$ cat config.mk
export PLATFORM = ihp-sg13g2
export DESIGN_NAME = imem_fetch_arbiter
export DESIGN_NICKNAME = d
export VERILOG_FILES = /design/src/rtl/imem_fetch_arbiter.sv
export SDC_FILE = /design/constraint.sdc
export NUM_CORES = 1
export LEC_CHECK = 0
export ABC_AREA = 1
export BUFFER_PORTS_ARGS = -buffer_cell sg13g2_buf_2
export CORE_MARGIN = 20
export CORE_UTILIZATION = 34
export CTS_CLUSTER_SIZE = 5
export DETAILED_ROUTE_END_ITERATION = 7
export PLACE_DENSITY = 0.83
export SLEW_MARGIN = 20
export SYNTH_ARGS = -nofsm -noshare
export SYNTH_HDL_FRONTEND = slang
export SYNTH_SLANG_ARGS = --single-unit
$ cat constraint.sdc
create_clock -name clk -period 1.35 [get_ports clk]
set_input_delay 0.27 -clock clk [delete_from_list [all_inputs] [get_ports clk]]
set_output_delay 0.27 -clock clk [all_outputs]
set_load 0.05 [all_outputs]
$ cat src/rtl/imem_fetch_arbiter.sv
// Single-port instruction memory owner: boot-time loader phase, then fair
// arbitration between IF fetches and loader writes with a 1-cycle fetch return.
//
// state   | meaning
// LOAD    | only the loader may access memory; ld_done moves to RUN
// RUN     | fetch and loader share memory, alternating under contention
module imem_fetch_arbiter #(
  parameter int DEPTH         = 101,
  parameter int AW            = 7,
  parameter bit BOOT_ON_RESET = 1'b1
) (
  input  logic          clk,
  input  logic          rst,
  input  logic          if_req,
  input  logic [31:0]   if_addr,
  input  logic          if_flush,
  output logic          if_gnt,
  output logic          if_valid,
  output logic [31:0]   if_instr,
  output logic          if_err,
  input  logic          ld_valid,
  input  logic [31:0]   ld_addr,
  input  logic [31:0]   ld_data,
  input  logic          ld_done,
  output logic          ld_ready,
  output logic          ld_err,
  output logic [AW:0]   ld_count,
  output logic          running,
  output logic          mem_en,
  output logic          mem_we,
  output logic [AW-1:0] mem_addr,
  output logic [31:0]   mem_wdata,
  input  logic [31:0]   mem_rdata
);

  typedef enum logic {ST_LOAD = 1'b0, ST_RUN = 1'b1} state_t;

  localparam state_t RESET_STATE = BOOT_ON_RESET ? ST_LOAD : ST_RUN;

  state_t state, state_nxt;
  logic   last_fetch;
  logic   pend_valid;
  logic   pend_err;
  logic   ld_acc;
  logic   ld_ok;
  logic   if_in_range;
  logic   unused_bits;

  assign unused_bits = ^if_addr[1:0];

  always_ff @(posedge clk or negedge rst) begin
    if (!rst) state <= RESET_STATE;
    else      state <= state_nxt;
  end

  always_comb begin
    state_nxt = state;
    if (state == ST_LOAD && ld_done) state_nxt = ST_RUN;
  end

  always_comb begin
    running  = (state == ST_RUN);
    ld_ready = 1'b1;
    if_gnt   = 1'b0;
    if (state == ST_RUN) begin
      ld_ready = !if_req || last_fetch;
      if_gnt   = if_req && !(ld_valid && ld_ready);
    end
  end

  assign ld_acc      = ld_valid && ld_ready;
  assign ld_ok       = ld_acc && (ld_addr[1:0] == 2'b00) && (ld_addr[31:2] < 30'(DEPTH));
  assign if_in_range = if_addr[31:2] < 30'(DEPTH);

  // if_gnt and ld_acc are mutually exclusive, so at most one access per cycle
  always_comb begin
    mem_en    = 1'b0;
    mem_we    = 1'b0;
    mem_addr  = '0;
    mem_wdata = '0;
    if (ld_ok) begin
      mem_en    = 1'b1;
      mem_we    = 1'b1;
      mem_addr  = ld_addr[AW+1:2];
      mem_wdata = ld_data;
    end else if (if_gnt && if_in_range) begin
      mem_en   = 1'b1;
      mem_addr = if_addr[AW+1:2];
    end
  end

  always_ff @(posedge clk or negedge rst) begin
    if (!rst) begin
      last_fetch <= 1'b0;
      pend_valid <= 1'b0;
      pend_err   <= 1'b0;
      ld_err     <= 1'b0;
      ld_count   <= '0;
    end else begin
      if (if_gnt)      last_fetch <= 1'b1;
      else if (ld_acc) last_fetch <= 1'b0;
      pend_valid <= if_gnt;
      pend_err   <= if_gnt && !if_in_range;
      ld_err     <= ld_acc && !ld_ok;
      if (ld_ok && ld_count != '1) ld_count <= ld_count + 1'b1;
    end
  end

  // A flush in the return cycle kills the fetch issued one cycle earlier
  assign if_valid = pend_valid && !if_flush;
  assign if_err   = if_valid && pend_err;
  assign if_instr = (pend_valid && !pend_err) ? mem_rdata : 32'h0;

endmodule

# Word-level counts from Yosys, hierarchy flattened
# Cells that the tools add are included.
# Widths: inputs -> output; s select.
[classes] n_addsub=1 n_lt_le_gt_ge=2 eq_ne=1 n_mux=11 n_bitwise=1 reduce_logical=22
[op_table] cell="$mux 32" count=2
[op_table] cell="$lt 30x7->1 const B" count=2
[op_table] cell="$mux 7" count=2
[op_table] cell="$logic_and 1x1->1" count=13
[op_table] cell="$add 8x1->8 const B" count=1
[op_table] cell="$ne 8x8->1 const B" count=1
[op_table] cell="$mux 1" count=7
[op_table] cell="$logic_not 1->1" count=6
[op_table] cell="$logic_not 2->1" count=1
[op_table] cell="$reduce_bool 2->1" count=1
[op_table] cell="$logic_or 1x1->1" count=1
[op_table] cell="$not 1->1" count=1
[word_totals] register_bits=13 in_bits=134 output_inout_bits=87 wordCells=44

# Longest topological paths before layout
# Gate-level depths: netlist (run 1).
[logic_depth] depth_word=9 ltp_mapped=10 depth_no_buf=10

# Worst setup path before layout (run 1)
# No wires, ideal clock.
[synth_path] kind="register to output" start="register state (netlist: running)" end="output port mem_addr[0]" arrival_ns=1.361 required_ns=1.080 setup_slack_ns=-0.281 stages_incl_launch_ff=5 path_buffers=0 cell_sequence="dfrbpq_1 nand2_1 a21oi_1 nand4_1 nand2_1"
[synth_lines] element="start, declared" line_no="40" rtl="state_t state, state_nxt;"
[synth_lines] element="start signal, assigned" line_no="53" rtl="else state <= state_nxt;"
[synth_lines] element="$mux 1" line_no="65" rtl="if (state == ST_RUN) begin"
[synth_lines] element="named net if_gnt" line_no="17" rtl="output logic if_gnt,"
[synth_lines] element="$logic_and 1x1->1" line_no="86" rtl="end else if (if_gnt && if_in_range) begin"
[synth_lines] element="$mux 7" line_no="86"
[synth_lines] element="$mux 7" line_no="81" rtl="if (ld_ok) begin"
[synth_lines] element="end, declared" line_no="31" rtl="output logic [AW-1:0] mem_addr,"
# The timed path passes the listed nets, and every way through them passes these cells.

# Final worst setup path (run 1)
[layout_path] start="input port ld_addr[25]" end="output port mem_wdata[6]"
[layout_via] elab_chain_cells=3
[layout_lines] element="start, declared" line_no="22" rtl="input logic [31:0] ld_addr,"
[layout_lines] element="$lt 30x7->1" line_no="72" rtl="assign ld_ok = ld_acc && (ld_addr[1:0] == 2'b00) && (ld_addr[31:2] < 30'(DEPTH));"
[layout_lines] element="$logic_and 1x1->1" line_no="72"
[layout_lines] element="$mux 32" line_no="81"
[layout_lines] element="end, declared" line_no="32" rtl="output logic [31:0] mem_wdata,"
# No other way between the ends.

==> flow_summary_export.csv, run 1 <==
group,metric,value,unit
placement,io_buffers,218,
cts,cts_tree,"built",
finish,final_cells,511,
cts,clock_path_buffers,2,
timing,rsz0062_at_grt,"true",
synth,syn_nets,376,
synth,ys_types,21,
timing,max_slew_margin,90.3,%
floorplanning,die-area,16000,um^2
cts,root_buffer,"buf_4",
finish,final_util,84.1,%
synth,syn_avg_cell_area,10.5,um^2
timing,fin_crit_sh,110,%
finish,num_antenna_cells,0,
synth,synth_area_leaders,"nor2b_1, dfrbpq_1, nand2_1, nor2_1, nand4_1",
finish,seq_area,640,um^2
synth,ys_top_cells_by_count,"nor2b_1, nand2_1, nor2_1",
critical_path,cp_max_fo,8,
timing,finalMaxSlewViolations,0,
outcome,status,"complete, but fails checks",
drt,viasPerCell,5.41,
critical_path,endpoint,"mem_wdata[6]",
placement,dpl.hpwl,10800,um
power_and_ir_drop,cellLeakagePower,148,nW
drt,wl_metal3,5550,um
floorplanning,die_w,126,um
synth,yosysTopAreaCellShare,25.8,%
flow_run,maxCapViolCount,0,
timing,fin_skew,0.00751,ns
finish,multi_input_area,2070,um^2
synth,netlist_instances,242,
critical_path,critPathMaxStageDelay,0.13,ns
timing,layout_setup_ws,-0.139,ns
hold_path,worstHoldPathType,"primary input to flop",
cts,worstSkewPairLatency,0.18,ns
synth,synth_area,2530,um^2
critical_path,r2r_start,"running",
timing,final_hold_viol_count,0,
power_and_ir_drop,p_int,843,uW
drt,drt_wl_total,16000,um
critical_path,cp_data_arrival_time,1.22,ns
drt,dr.pass1.iters,4,
placement,placedCellCount,492,
power_and_ir_drop,p_switching,337,uW
critical_path,critPathCaptureType,"output port",
synth,yosys_warnings,1,
drt,wire_per_inst,31.2,um
cts,cts_made_buffers,3,
drt,drtAntennaViolNets,0,
timing,drv_fanout,0,
floorplanning,num_rows,22,
synth,yosysSeqAreaShare,25.1,%
placement,gp_congestion,0.620,
grt,grt_pass1_vias,2539,
grt,antenna_found_initial,0,
finish,nets,646,
drt,drc,0,
critical_path,critical_path.startpoint,"ld_addr[25]",
critical_path,start_kind,"primary input",
floorplanning,start_util,35.5,%
synth,synth_area_leader_cell,"nor2b_1",
floorplanning,core_region_area,7150,um^2
floorplanning,ios,221,
synth,synth_most_common_cell,"nor2b_1",
finish,fin_area,6010,um^2
outcome,violations,"negative setup slack",
finish,fill_cells,282,
cts,cts_sinks,13,
drt,vias,2767,
power_and_ir_drop,p_comb_share,40.7,%
finish,area_growth_syn_to_layout,137,%
synth,synth-seq-cells,13,
drt,drt-initial-drc-count,283,
timing,finalCriticalPeriod,1.49,ns
placement,post-place-ws,-0.102,ns
timing,fmax,672,MHz
critical_path,worstRegToRegCells,14,
power_and_ir_drop,p_total,1.18,mW
synth,ys.flop_type,"dfrbpq_1",
grt,overflow,0,
power_and_ir_drop,clkPwrFrac,14.6,%
timing,finalSetupViolCount,42,
floorplanning,tap_cells,0,
critical_path,slowest_stage,"nor2_2",
placement,placed_cell_area,4920,um^2
grt,grt_pass1_wl,20300,um
power_and_ir_drop,p_seq_share,44.8,%
cts,hold_buffers,0,
critical_path,r2r_slack,-0.08,ns
cts,clkTransAtPathRegs,0.05,ns
finish,drive_above_1_share,62.8,%
grt,globalRouteTotalUtil,12.1,%
critical_path,cp_cell_sequence,"buf_2 -> nor2_2 -> nand2_2 -> nor2b_1 -> nand3_1 -> nor2_2 -> inv_4 -> buf_8 -> nor2b_2 -> buf_8",
floorplanning,die_h,126,um
power_and_ir_drop,p_per_area,196,nW/um^2
power_and_ir_drop,p_sw_share,28.5,%
power_and_ir_drop,worst_ir_drop_vdd,2.68,mV
grt,grt_max_degree,9,
critical_path,required,1.08,ns
cts,h-tree-depth,1,
critical_path,regToRegEndpoint,"ld_count[6]",
critical_path,critPathKind,"primary input to output port",
timing,worstMarginPinSlew,0.244,ns
drt,route.metal4.wl,2020,um
drt,highest_layer,"Metal4",
drt,metal2_length,8390,um
flip-flops by register name, summed over array words and instances (netlist names):
name and flops:
last_fetch 1, ld_err 1, running 1, pend_err 1
ld_count 8, pend_valid 1
power by group through the flow:
| stage | logic [mW] | clock network [mW] | registers (mW) |
|---|---|---|---|
| after floorplan | 0.211 | 0 | 0.537 |
| after global placement | 0.419 | 0 | 0.533 |
| after detailed placement | 0.427 | 0 | 0.533 |
| after CTS | 0.446 | 0.166 | 0.528 |
| after global routing | 0.505 | 0.188 | 0.528 |
| final | 0.480 | 0.172 | 0.528 |
worst min path at each step:
stage | from | end | slack (ns) | cells after the start
CTS | ld_valid | last_fetch | 0.24 | 2
detailed placement | ld_count[4] | ld_count[4] | 0.30 | 2
global placement | ld_count[4] | ld_count[4] | 0.29 | 2
global route | ld_done | running | 0.26 | 2
finish | ld_valid | last_fetch | 0.26 | 2
floorplan | last_fetch | last_fetch | 0.30 | 2
layout make-up:
cell class	count	share of cell area (%)
Clock buffer	3	0.725
Clock inverter	1	0.0906
Inverter	13	1.27
Multi-Input combinational cell	209	34.5
Sequential cell	13	10.7
Timing Repair Buffer	272	52.8
placed cells by master, fill, tap and decap left out, drive strengths merged:
cell	synthesis	final
a21o	1	1
nand4	10	10
o21ai	4	4
nand3	11	11
xnor2	1	1
and2	1	1
or2	1	1
a21oi	4	4
nand2	55	55
buf	7	275
nand2b	1	1
nor3	4	4
xor2	2	2
nor2	41	41
dfrbpq	13	13
nor2b	72	72
nor4	1	1
inv	13	14
per-layer routing:
| metal | vias to the layer above | global-route usage [%] |
|---|---|---|
| Metal5 | - | 0 |
| Metal4 | 0 | 2.51 |
| Metal3 | 181 | 14.6 |
| Metal2 | 1274 | 34.0 |
| Metal1 | 1312 | - |
per-stage QoR:
| stage | hold WS, ns | TNS [ns] |
|---|---|---|
| global placement | 0.294 | -2.32 |
| detailed placement | 0.297 | -3.26 |
| finish | 0.260 | -4.58 |
| floorplan | 0.296 | -0.659 |
| CTS | 0.244 | -1.12 |
| global route | 0.262 | -5.82 |
cells by family (layout without fill, tap and decap cells):
| group | Yosys count | count (layout) | synth area share [%] |
|---|---|---|---|
| flip-flops | 13 | 13 | 25.1 |
| XOR/XNOR | 3 | 3 | 1.72 |
| buffers and inverters | 20 | 289 | 4.80 |
| AND/OR/NAND/NOR | 197 | 197 | 65.0 |
| AO/OA/AOI/OAI | 9 | 9 | 3.36 |
critical path, delay by kind of cell:
| family | cells | cell delay (ns) |
|---|---|---|
| buf+inv | 4 | 0.38 |
| simple gates | 6 | 0.57 |
timing repair:
action                     4_1_cts  5_1_grt
pin swaps                        4       15
gates resized for setup        112       35
setup buffers                   20        4
setup endpoints to repair       41       49
(Power assumes the default switching activity.)
==> run 2, diff against run 1 <==
--- a/config.mk
+++ b/config.mk
@@ -7,7 +7,7 @@
 export LEC_CHECK = 0
 export ABC_AREA = 1
 export BUFFER_PORTS_ARGS = -buffer_cell sg13g2_buf_2
-export CORE_MARGIN = 20
+export CORE_MARGIN = 24
 export CORE_UTILIZATION = 34
 export CTS_CLUSTER_SIZE = 5
 export DETAILED_ROUTE_END_ITERATION = 7
==> run 2 against run 1 <==
The flow still finishes with violations (negative setup slack). Sequential cell count unchanged. Count of clock-buffer cells in the layout unchanged. Worst setup slack worse by 0.028 ns. Sequential power about the same. Power up 1.2%. Die area up 13%. Non-clock buffer count up 5. Clock skew down 0.0058 ns. Hold slack better by 0.0079 ns. Clock power down 8%. First-iteration DRC count down 2.8%. Via count down 0.83%. Critical endpoint is now mem_wdata[19].
==> flow_summary_export.csv, run 2 (same netlist as run 1, synthesis figures left out) <==
group,metric,value,unit
hold_path,worstHoldPathType,"primary input to flop",
timing,finalMaxSlewViolations,0,
finish,final_common_cell,"buf_2",
finish,drive_above_1_share,62.0,%
cts,cts_tree,"built",
timing,drv_fanout,0,
power_and_ir_drop,p_sw_share,28.0,%
floorplanning,ios,221,
timing,layout_setup_ws,-0.166,ns
drt,viasPerCell,5.32,
power_and_ir_drop,p_int,860,uW
critical_path,critPathKind,"primary input to output port",
power_and_ir_drop,worst_ir_drop_vdd,2.09,mV
critical_path,r2r_start,"running",
cts,clkTransAtPathRegs,0.04,ns
timing,worstMarginPinSlew,0.212,ns
critical_path,required,1.08,ns
drt,dr.pass1.iters,4,
floorplanning,die-area,18000,um^2
critical_path,start_kind,"primary input",
grt,globalRouteTotalUtil,11.7,%
grt,grt_max_degree,9,
cts,clock_path_buffers,2,
placement,io_buffers,218,
outcome,violations,"negative setup slack",
timing,fin_skew,0.00176,ns
cts,cts_made_buffers,3,
critical_path,cp_max_fo,8,
placement,placedCellCount,502,
placement,gp_congestion,0.644,
power_and_ir_drop,p_per_area,194,nW/um^2
timing,final_hold_viol_count,0,
floorplanning,tap_cells,0,
floorplanning,num_rows,22,
finish,final_cell_mix,"buf_2, buf_8, buf_1",
timing,finalCriticalPeriod,1.52,ns
timing,max_slew_margin,91.5,%
timing,fmax,659,MHz
power_and_ir_drop,p_switching,334,uW
grt,antenna_found_initial,0,
grt,grt_pass1_wl,21900,um
placement,dpl.hpwl,11900,um
cts,root_buffer,"buf_4",
finish,nets,651,
floorplanning,die_h,134,um
drt,wire_per_inst,32.5,um
cts,hold_buffers,0,
hold_path,min_from,"ld_done",
finish,top_register,"ld_count",
grt,grt_pass1_vias,2565,
flow_run,maxCapViolCount,0,
finish,area_growth_syn_to_layout,143,%
cts,h-tree-depth,1,
outcome,status,"complete, but fails checks",
cts,cts_sinks,13,
drt,drc,0,
timing,fin_crit_sh,112,%
power_and_ir_drop,p_seq_share,44.2,%
drt,drt_wl_total,16800,um
timing,rsz0062_at_grt,"true",
finish,fill_cells,267,
power_and_ir_drop,p_comb_share,42.5,%
finish,final_cells,516,
drt,vias,2744,
critical_path,critPathCaptureType,"output port",
critical_path,cp_data_arrival_time,1.25,ns
timing,finalSetupViolCount,40,
floorplanning,start_util,35.5,%
power_and_ir_drop,cellLeakagePower,145,nW
power_and_ir_drop,p_total,1.19,mW
drt,drtAntennaViolNets,0,
floorplanning,core_region_area,7150,um^2
cts,worstSkewPairLatency,0.17,ns
floorplanning,die_w,134,um
finish,largest_reg_flops,8,
grt,overflow,0,
finish,num_antenna_cells,0,
power_and_ir_drop,clkPwrFrac,13.3,%
drt,drt-initial-drc-count,275,
critical_path,critical_path.startpoint,"ld_addr[13]",
==> run 2: changes by cell type in the layout (fill, tap and decap cells not counted) <==
cell / change
nor2b_1: -1
buf_1: +8
nor2_2: +7
nor2b_2: +1
buf_8: +1
nand2_2: -6
buf_2: -7
buf_16: +3
nor2_1: -7
nand2_1: +6
==> run 2: what timing repair did <==
| action | 4_1_cts | 5_1_grt |
|---|---|---|
| setup buffers | 12 | 2 |
| pin swaps | 12 | 16 |
| setup endpoints to repair | 41 | 43 |
| resized for setup | 126 | 27 |
==> run 2: layer usage <==
layer	wire (um)	part of all wire [%]	up-vias	global-route usage, %
Metal1	-	-	1320	-
Metal2	9110	54	1244	33.1
Metal3	5790	35	178	13.8
Metal4	1880	11	2	2.52
Metal5	7	0.042	-	0
==> run 2: critical path, cell delays in order <==
cell	delay [ns]
buf_2	0.08
nor2_2	0.09
nand2_2	0.08
nor3_2	0.10
nand2_2	0.07
nor2_2	0.13
inv_4	0.12
buf_16	0.11
nor2b_2	0.09
buf_8	0.12
==> run 2: power groups by stage <==
stage | registers (mW) | logic [mW] | clock network [mW]
floorplan | 0.537 | 0.211 | 0
global placement | 0.533 | 0.428 | 0
detailed placement | 0.533 | 0.438 | 0
CTS | 0.528 | 0.468 | 0.160
global route | 0.528 | 0.535 | 0.177
finish | 0.528 | 0.507 | 0.158
==> run 2: cell type report <==
| cell class | count | area [um^2] | area share, % |
|---|---|---|---|
| inverters | 13 | 76.2 | 1.24 |
| multi-input cells | 209 | 2080 | 33.7 |
| clock inverters | 1 | 5.44 | 0.0882 |
| clock buffers | 3 | 43.5 | 0.706 |
| flip-flops and latches | 13 | 640 | 10.4 |
| repair buffers | 277 | 3320 | 53.9 |
==> run 2: worst paths after layout <==
check	slack, ns	to	cells past startpoint
worst max-delay path	-0.17	mem_wdata[19]	10
worst min-delay path	0.27	running	2
worst max register to register	0.16	ld_count[6]	14
worst min register to register	0.31	ld_count[4]	2
max in group asynchronous	0.74	pend_err	2
min in group asynchronous	0.32	ld_count[3]	1
==> run 2: stage by stage <==
| step | setup TNS, ns | setup WS (ns) | util [%] | hold WS [ns] | area, um^2 |
|---|---|---|---|---|---|
| floorplan | -0.659 | -0.0531 | - | 0.296 | 2710 |
| global placement | -3.75 | -0.127 | 70.0 | 0.300 | 5000 |
| detailed placement | -5.06 | -0.161 | 70.0 | 0.301 | 5000 |
| CTS | -1.97 | -0.0773 | 84.1 | 0.265 | 6010 |
| global route | -6.32 | -0.199 | 86.3 | 0.260 | 6170 |
| finish | -4.68 | -0.166 | 86.3 | 0.268 | 6170 |
==> run 3, diff against run 2 <==
--- a/config.mk
+++ b/config.mk
@@ -11,7 +11,7 @@
 export CORE_UTILIZATION = 34
 export CTS_CLUSTER_SIZE = 5
 export DETAILED_ROUTE_END_ITERATION = 7
-export PLACE_DENSITY = 0.83
+export PLACE_DENSITY_LB_ADDON = 0.12
 export SLEW_MARGIN = 20
 export SYNTH_ARGS = -nofsm -noshare
 export SYNTH_HDL_FRONTEND = slang
==> run 3 against run 2 <==
The run still ends with negative setup slack unresolved. Final area down 2.0%. First-iteration DRC count down 39%. Power down 2.3%. Combinational power down 5.3%. Non-clock buffer count down 8. Fmax up 5.6%. Sequential share of layout area up 0.21 points. Routed wire length down 13%. Largest cell class unchanged. Largest power group unchanged.
==> flow_summary_export.csv, run 3 (same netlist as run 1, synthesis figures left out) <==
group,metric,value,unit
drt,wl_metal3,5290,um
finish,fin_area,6050,um^2
grt,globalRouteTotalUtil,10.0,%
critical_path,regToRegEndpoint,"ld_count[3]",
floorplanning,ios,221,
critical_path,endpoint,"mem_wdata[12]",
critical_path,cp.depth,10,
power_and_ir_drop,p_per_area,193,nW/um^2
critical_path,worstRegToRegCells,7,
finish,drive_above_1_share,62.2,%
floorplanning,tap_cells,0,
placement,placed_cell_area,5010,um^2
drt,metal2_length,8780,um
critical_path,cp_data_arrival_time,1.17,ns
placement,dpl.hpwl,11300,um
drt,drc,0,
power_and_ir_drop,worst_ir_drop_vdd,3.40,mV
cts,cts_sinks,13,
timing,final_hold_viol_count,0,
drt,viasPerCell,4.96,
placement,io_buffers,218,
grt,antenna_found_initial,0,
cts,root_buffer,"buf_4",
floorplanning,die_w,134,um
floorplanning,die_h,134,um
floorplanning,die-area,18000,um^2
cts,clkTransAtPathRegs,0.04,ns
critical_path,critPathKind,"primary input to output port",
critical_path,start_kind,"primary input",
cts,hold_buffers,0,
finish,area_growth_syn_to_layout,139,%
outcome,violations,"negative setup slack",
drt,drtAntennaViolNets,0,
critical_path,critPathMaxStageDelay,0.12,ns
grt,overflow,0,
drt,vias,2519,
finish,largest_reg_flops,8,
floorplanning,start_util,35.5,%
finish,final_util,84.6,%
critical_path,r2r_slack,0.11,ns
timing,finalMaxSlewViolations,0,
critical_path,crit_family,"simple AND/OR/NAND/NOR gates",
timing,fin_crit_sh,106,%
timing,worstMarginPinSlew,0.238,ns
drt,drt-initial-drc-count,168,
critical_path,slowest_stage,"nor2_2",
timing,layout_setup_ws,-0.0855,ns
drt,route.metal4.wl,464,um
timing,max_slew_margin,90.5,%
timing,finalCriticalPeriod,1.44,ns
timing,rsz0062_at_grt,"true",
power_and_ir_drop,cellLeakagePower,148,nW
grt,grt_pass1_wl,19300,um
critical_path,r2r_start,"ld_count[0]",
finish,nets,643,
finish,top_register,"ld_count",
critical_path,critPathBufInv,4,
timing,drv_fanout,0,
grt,grt_pass1_vias,2401,
hold_path,worstHoldPathType,"primary input to flop",
timing,fmax,697,MHz
drt,wire_per_inst,28.6,um
placement,gp_congestion,0.639,
cts,cts_made_buffers,3,
critical_path,cp_cell_sequence,"buf_2 -> nor2_2 -> nand2_2 -> nor3_2 -> nand2_2 -> nor2_2 -> inv_4 -> buf_8 -> nor2b_2 -> buf_8",
floorplanning,core_region_area,7150,um^2
timing,finalSetupViolCount,33,
finish,fill_cells,279,
finish,num_antenna_cells,0,
flow_run,maxCapViolCount,0,
cts,h-tree-depth,1,
critical_path,cp_max_fo,7,
floorplanning,num_rows,22,
drt,dr.pass1.iters,4,
drt,drt_wl_total,14500,um
finish,final_cell_mix,"buf_2, buf_8, buf_1",
cts,clock_path_buffers,2,
critical_path,required,1.08,ns
critical_path,critPathCaptureType,"output port",
cts,cts_tree,"built",
finish,final_common_cell,"buf_2",
cts,worstSkewPairLatency,0.17,ns
outcome,status,"complete, but fails checks",
grt,grt_max_degree,9,
timing,fin_skew,0.00175,ns
critical_path,critical_path.startpoint,"ld_addr[1]",
[run 3: cell count changes in the layout (fill, tap and decap cells not counted), moves of 3 or more]
cell | previous run | this run
buf_1 | 48 | 41
nor2_1 | 18 | 23
nor2_2 | 23 | 18
buf_2 | 171 | 174
buf_8 | 54 | 51
[run 3: worst register-to-register path: cells and delay by family (launching register included)]
family / cells / stage delay [ns]
and+or+nand+nor: 6 / 0.71
DFF: 1 / 0.25
buffers and inverters: 1 / 0.15
[run 3: layout make-up]
type | count | area [um^2] | area share [%]
sequential | 13 | 640 | 10.6
inverter | 13 | 78.0 | 1.29
clock buffer | 3 | 43.5 | 0.720
multi-input combinational | 209 | 2060 | 34.1
timing repair buffer | 269 | 3220 | 53.2
clock inverter | 1 | 5.44 | 0.0900
[run 3: what timing repair did]
item                       CTS  global route
setup buffers                2             1
setup endpoints to repair   41            45
resized for setup          110            32
pin swaps                   10            12
[run 3: worst min-delay path by stage]
stage,start,to,slack (ns),depth (start not counted)
after floorplan,last_fetch,last_fetch,0.30,2
after global placement,ld_count[4],ld_count[4],0.29,2
after detailed placement,ld_count[4],ld_count[4],0.30,2
after CTS,ld_valid,last_fetch,0.26,2
after global routing,ld_done,running,0.27,2
final,ld_valid,last_fetch,0.26,2
[run 3: report_power, final]
| group | switching, mW | internal, mW |
|---|---|---|
| combinational | 0.238 | 0.242 |
| clock | 0.0733 | 0.0840 |
| sequential | 0.00464 | 0.524 |
[run 3: per-layer routing]
metal,GRT usage (%),share of wire (%),up-vias
Metal1,-,-,1303
Metal3,13.0,36,65
Metal4,0,3.2,0
Metal2,29.0,60,1151
Metal5,0,0,-
[run 3: metrics by stage]
step | worst slack, ns | power, mW | cells | hold slack [ns] | TNS (ns)
2_1_floorplan | -0.0531 | 0.748 | 242 | 0.296 | -0.659
3_3_place_gp | -0.0692 | 0.962 | 501 | 0.292 | -2.18
3_5_place_dp | -0.0956 | 0.969 | 501 | 0.296 | -2.96
4_1_cts | -0.0454 | 1.15 | 507 | 0.256 | -1.01
5_1_grt | -0.157 | 1.21 | 508 | 0.266 | -4.85
6_report | -0.0855 | 1.17 | 508 | 0.260 | -2.11
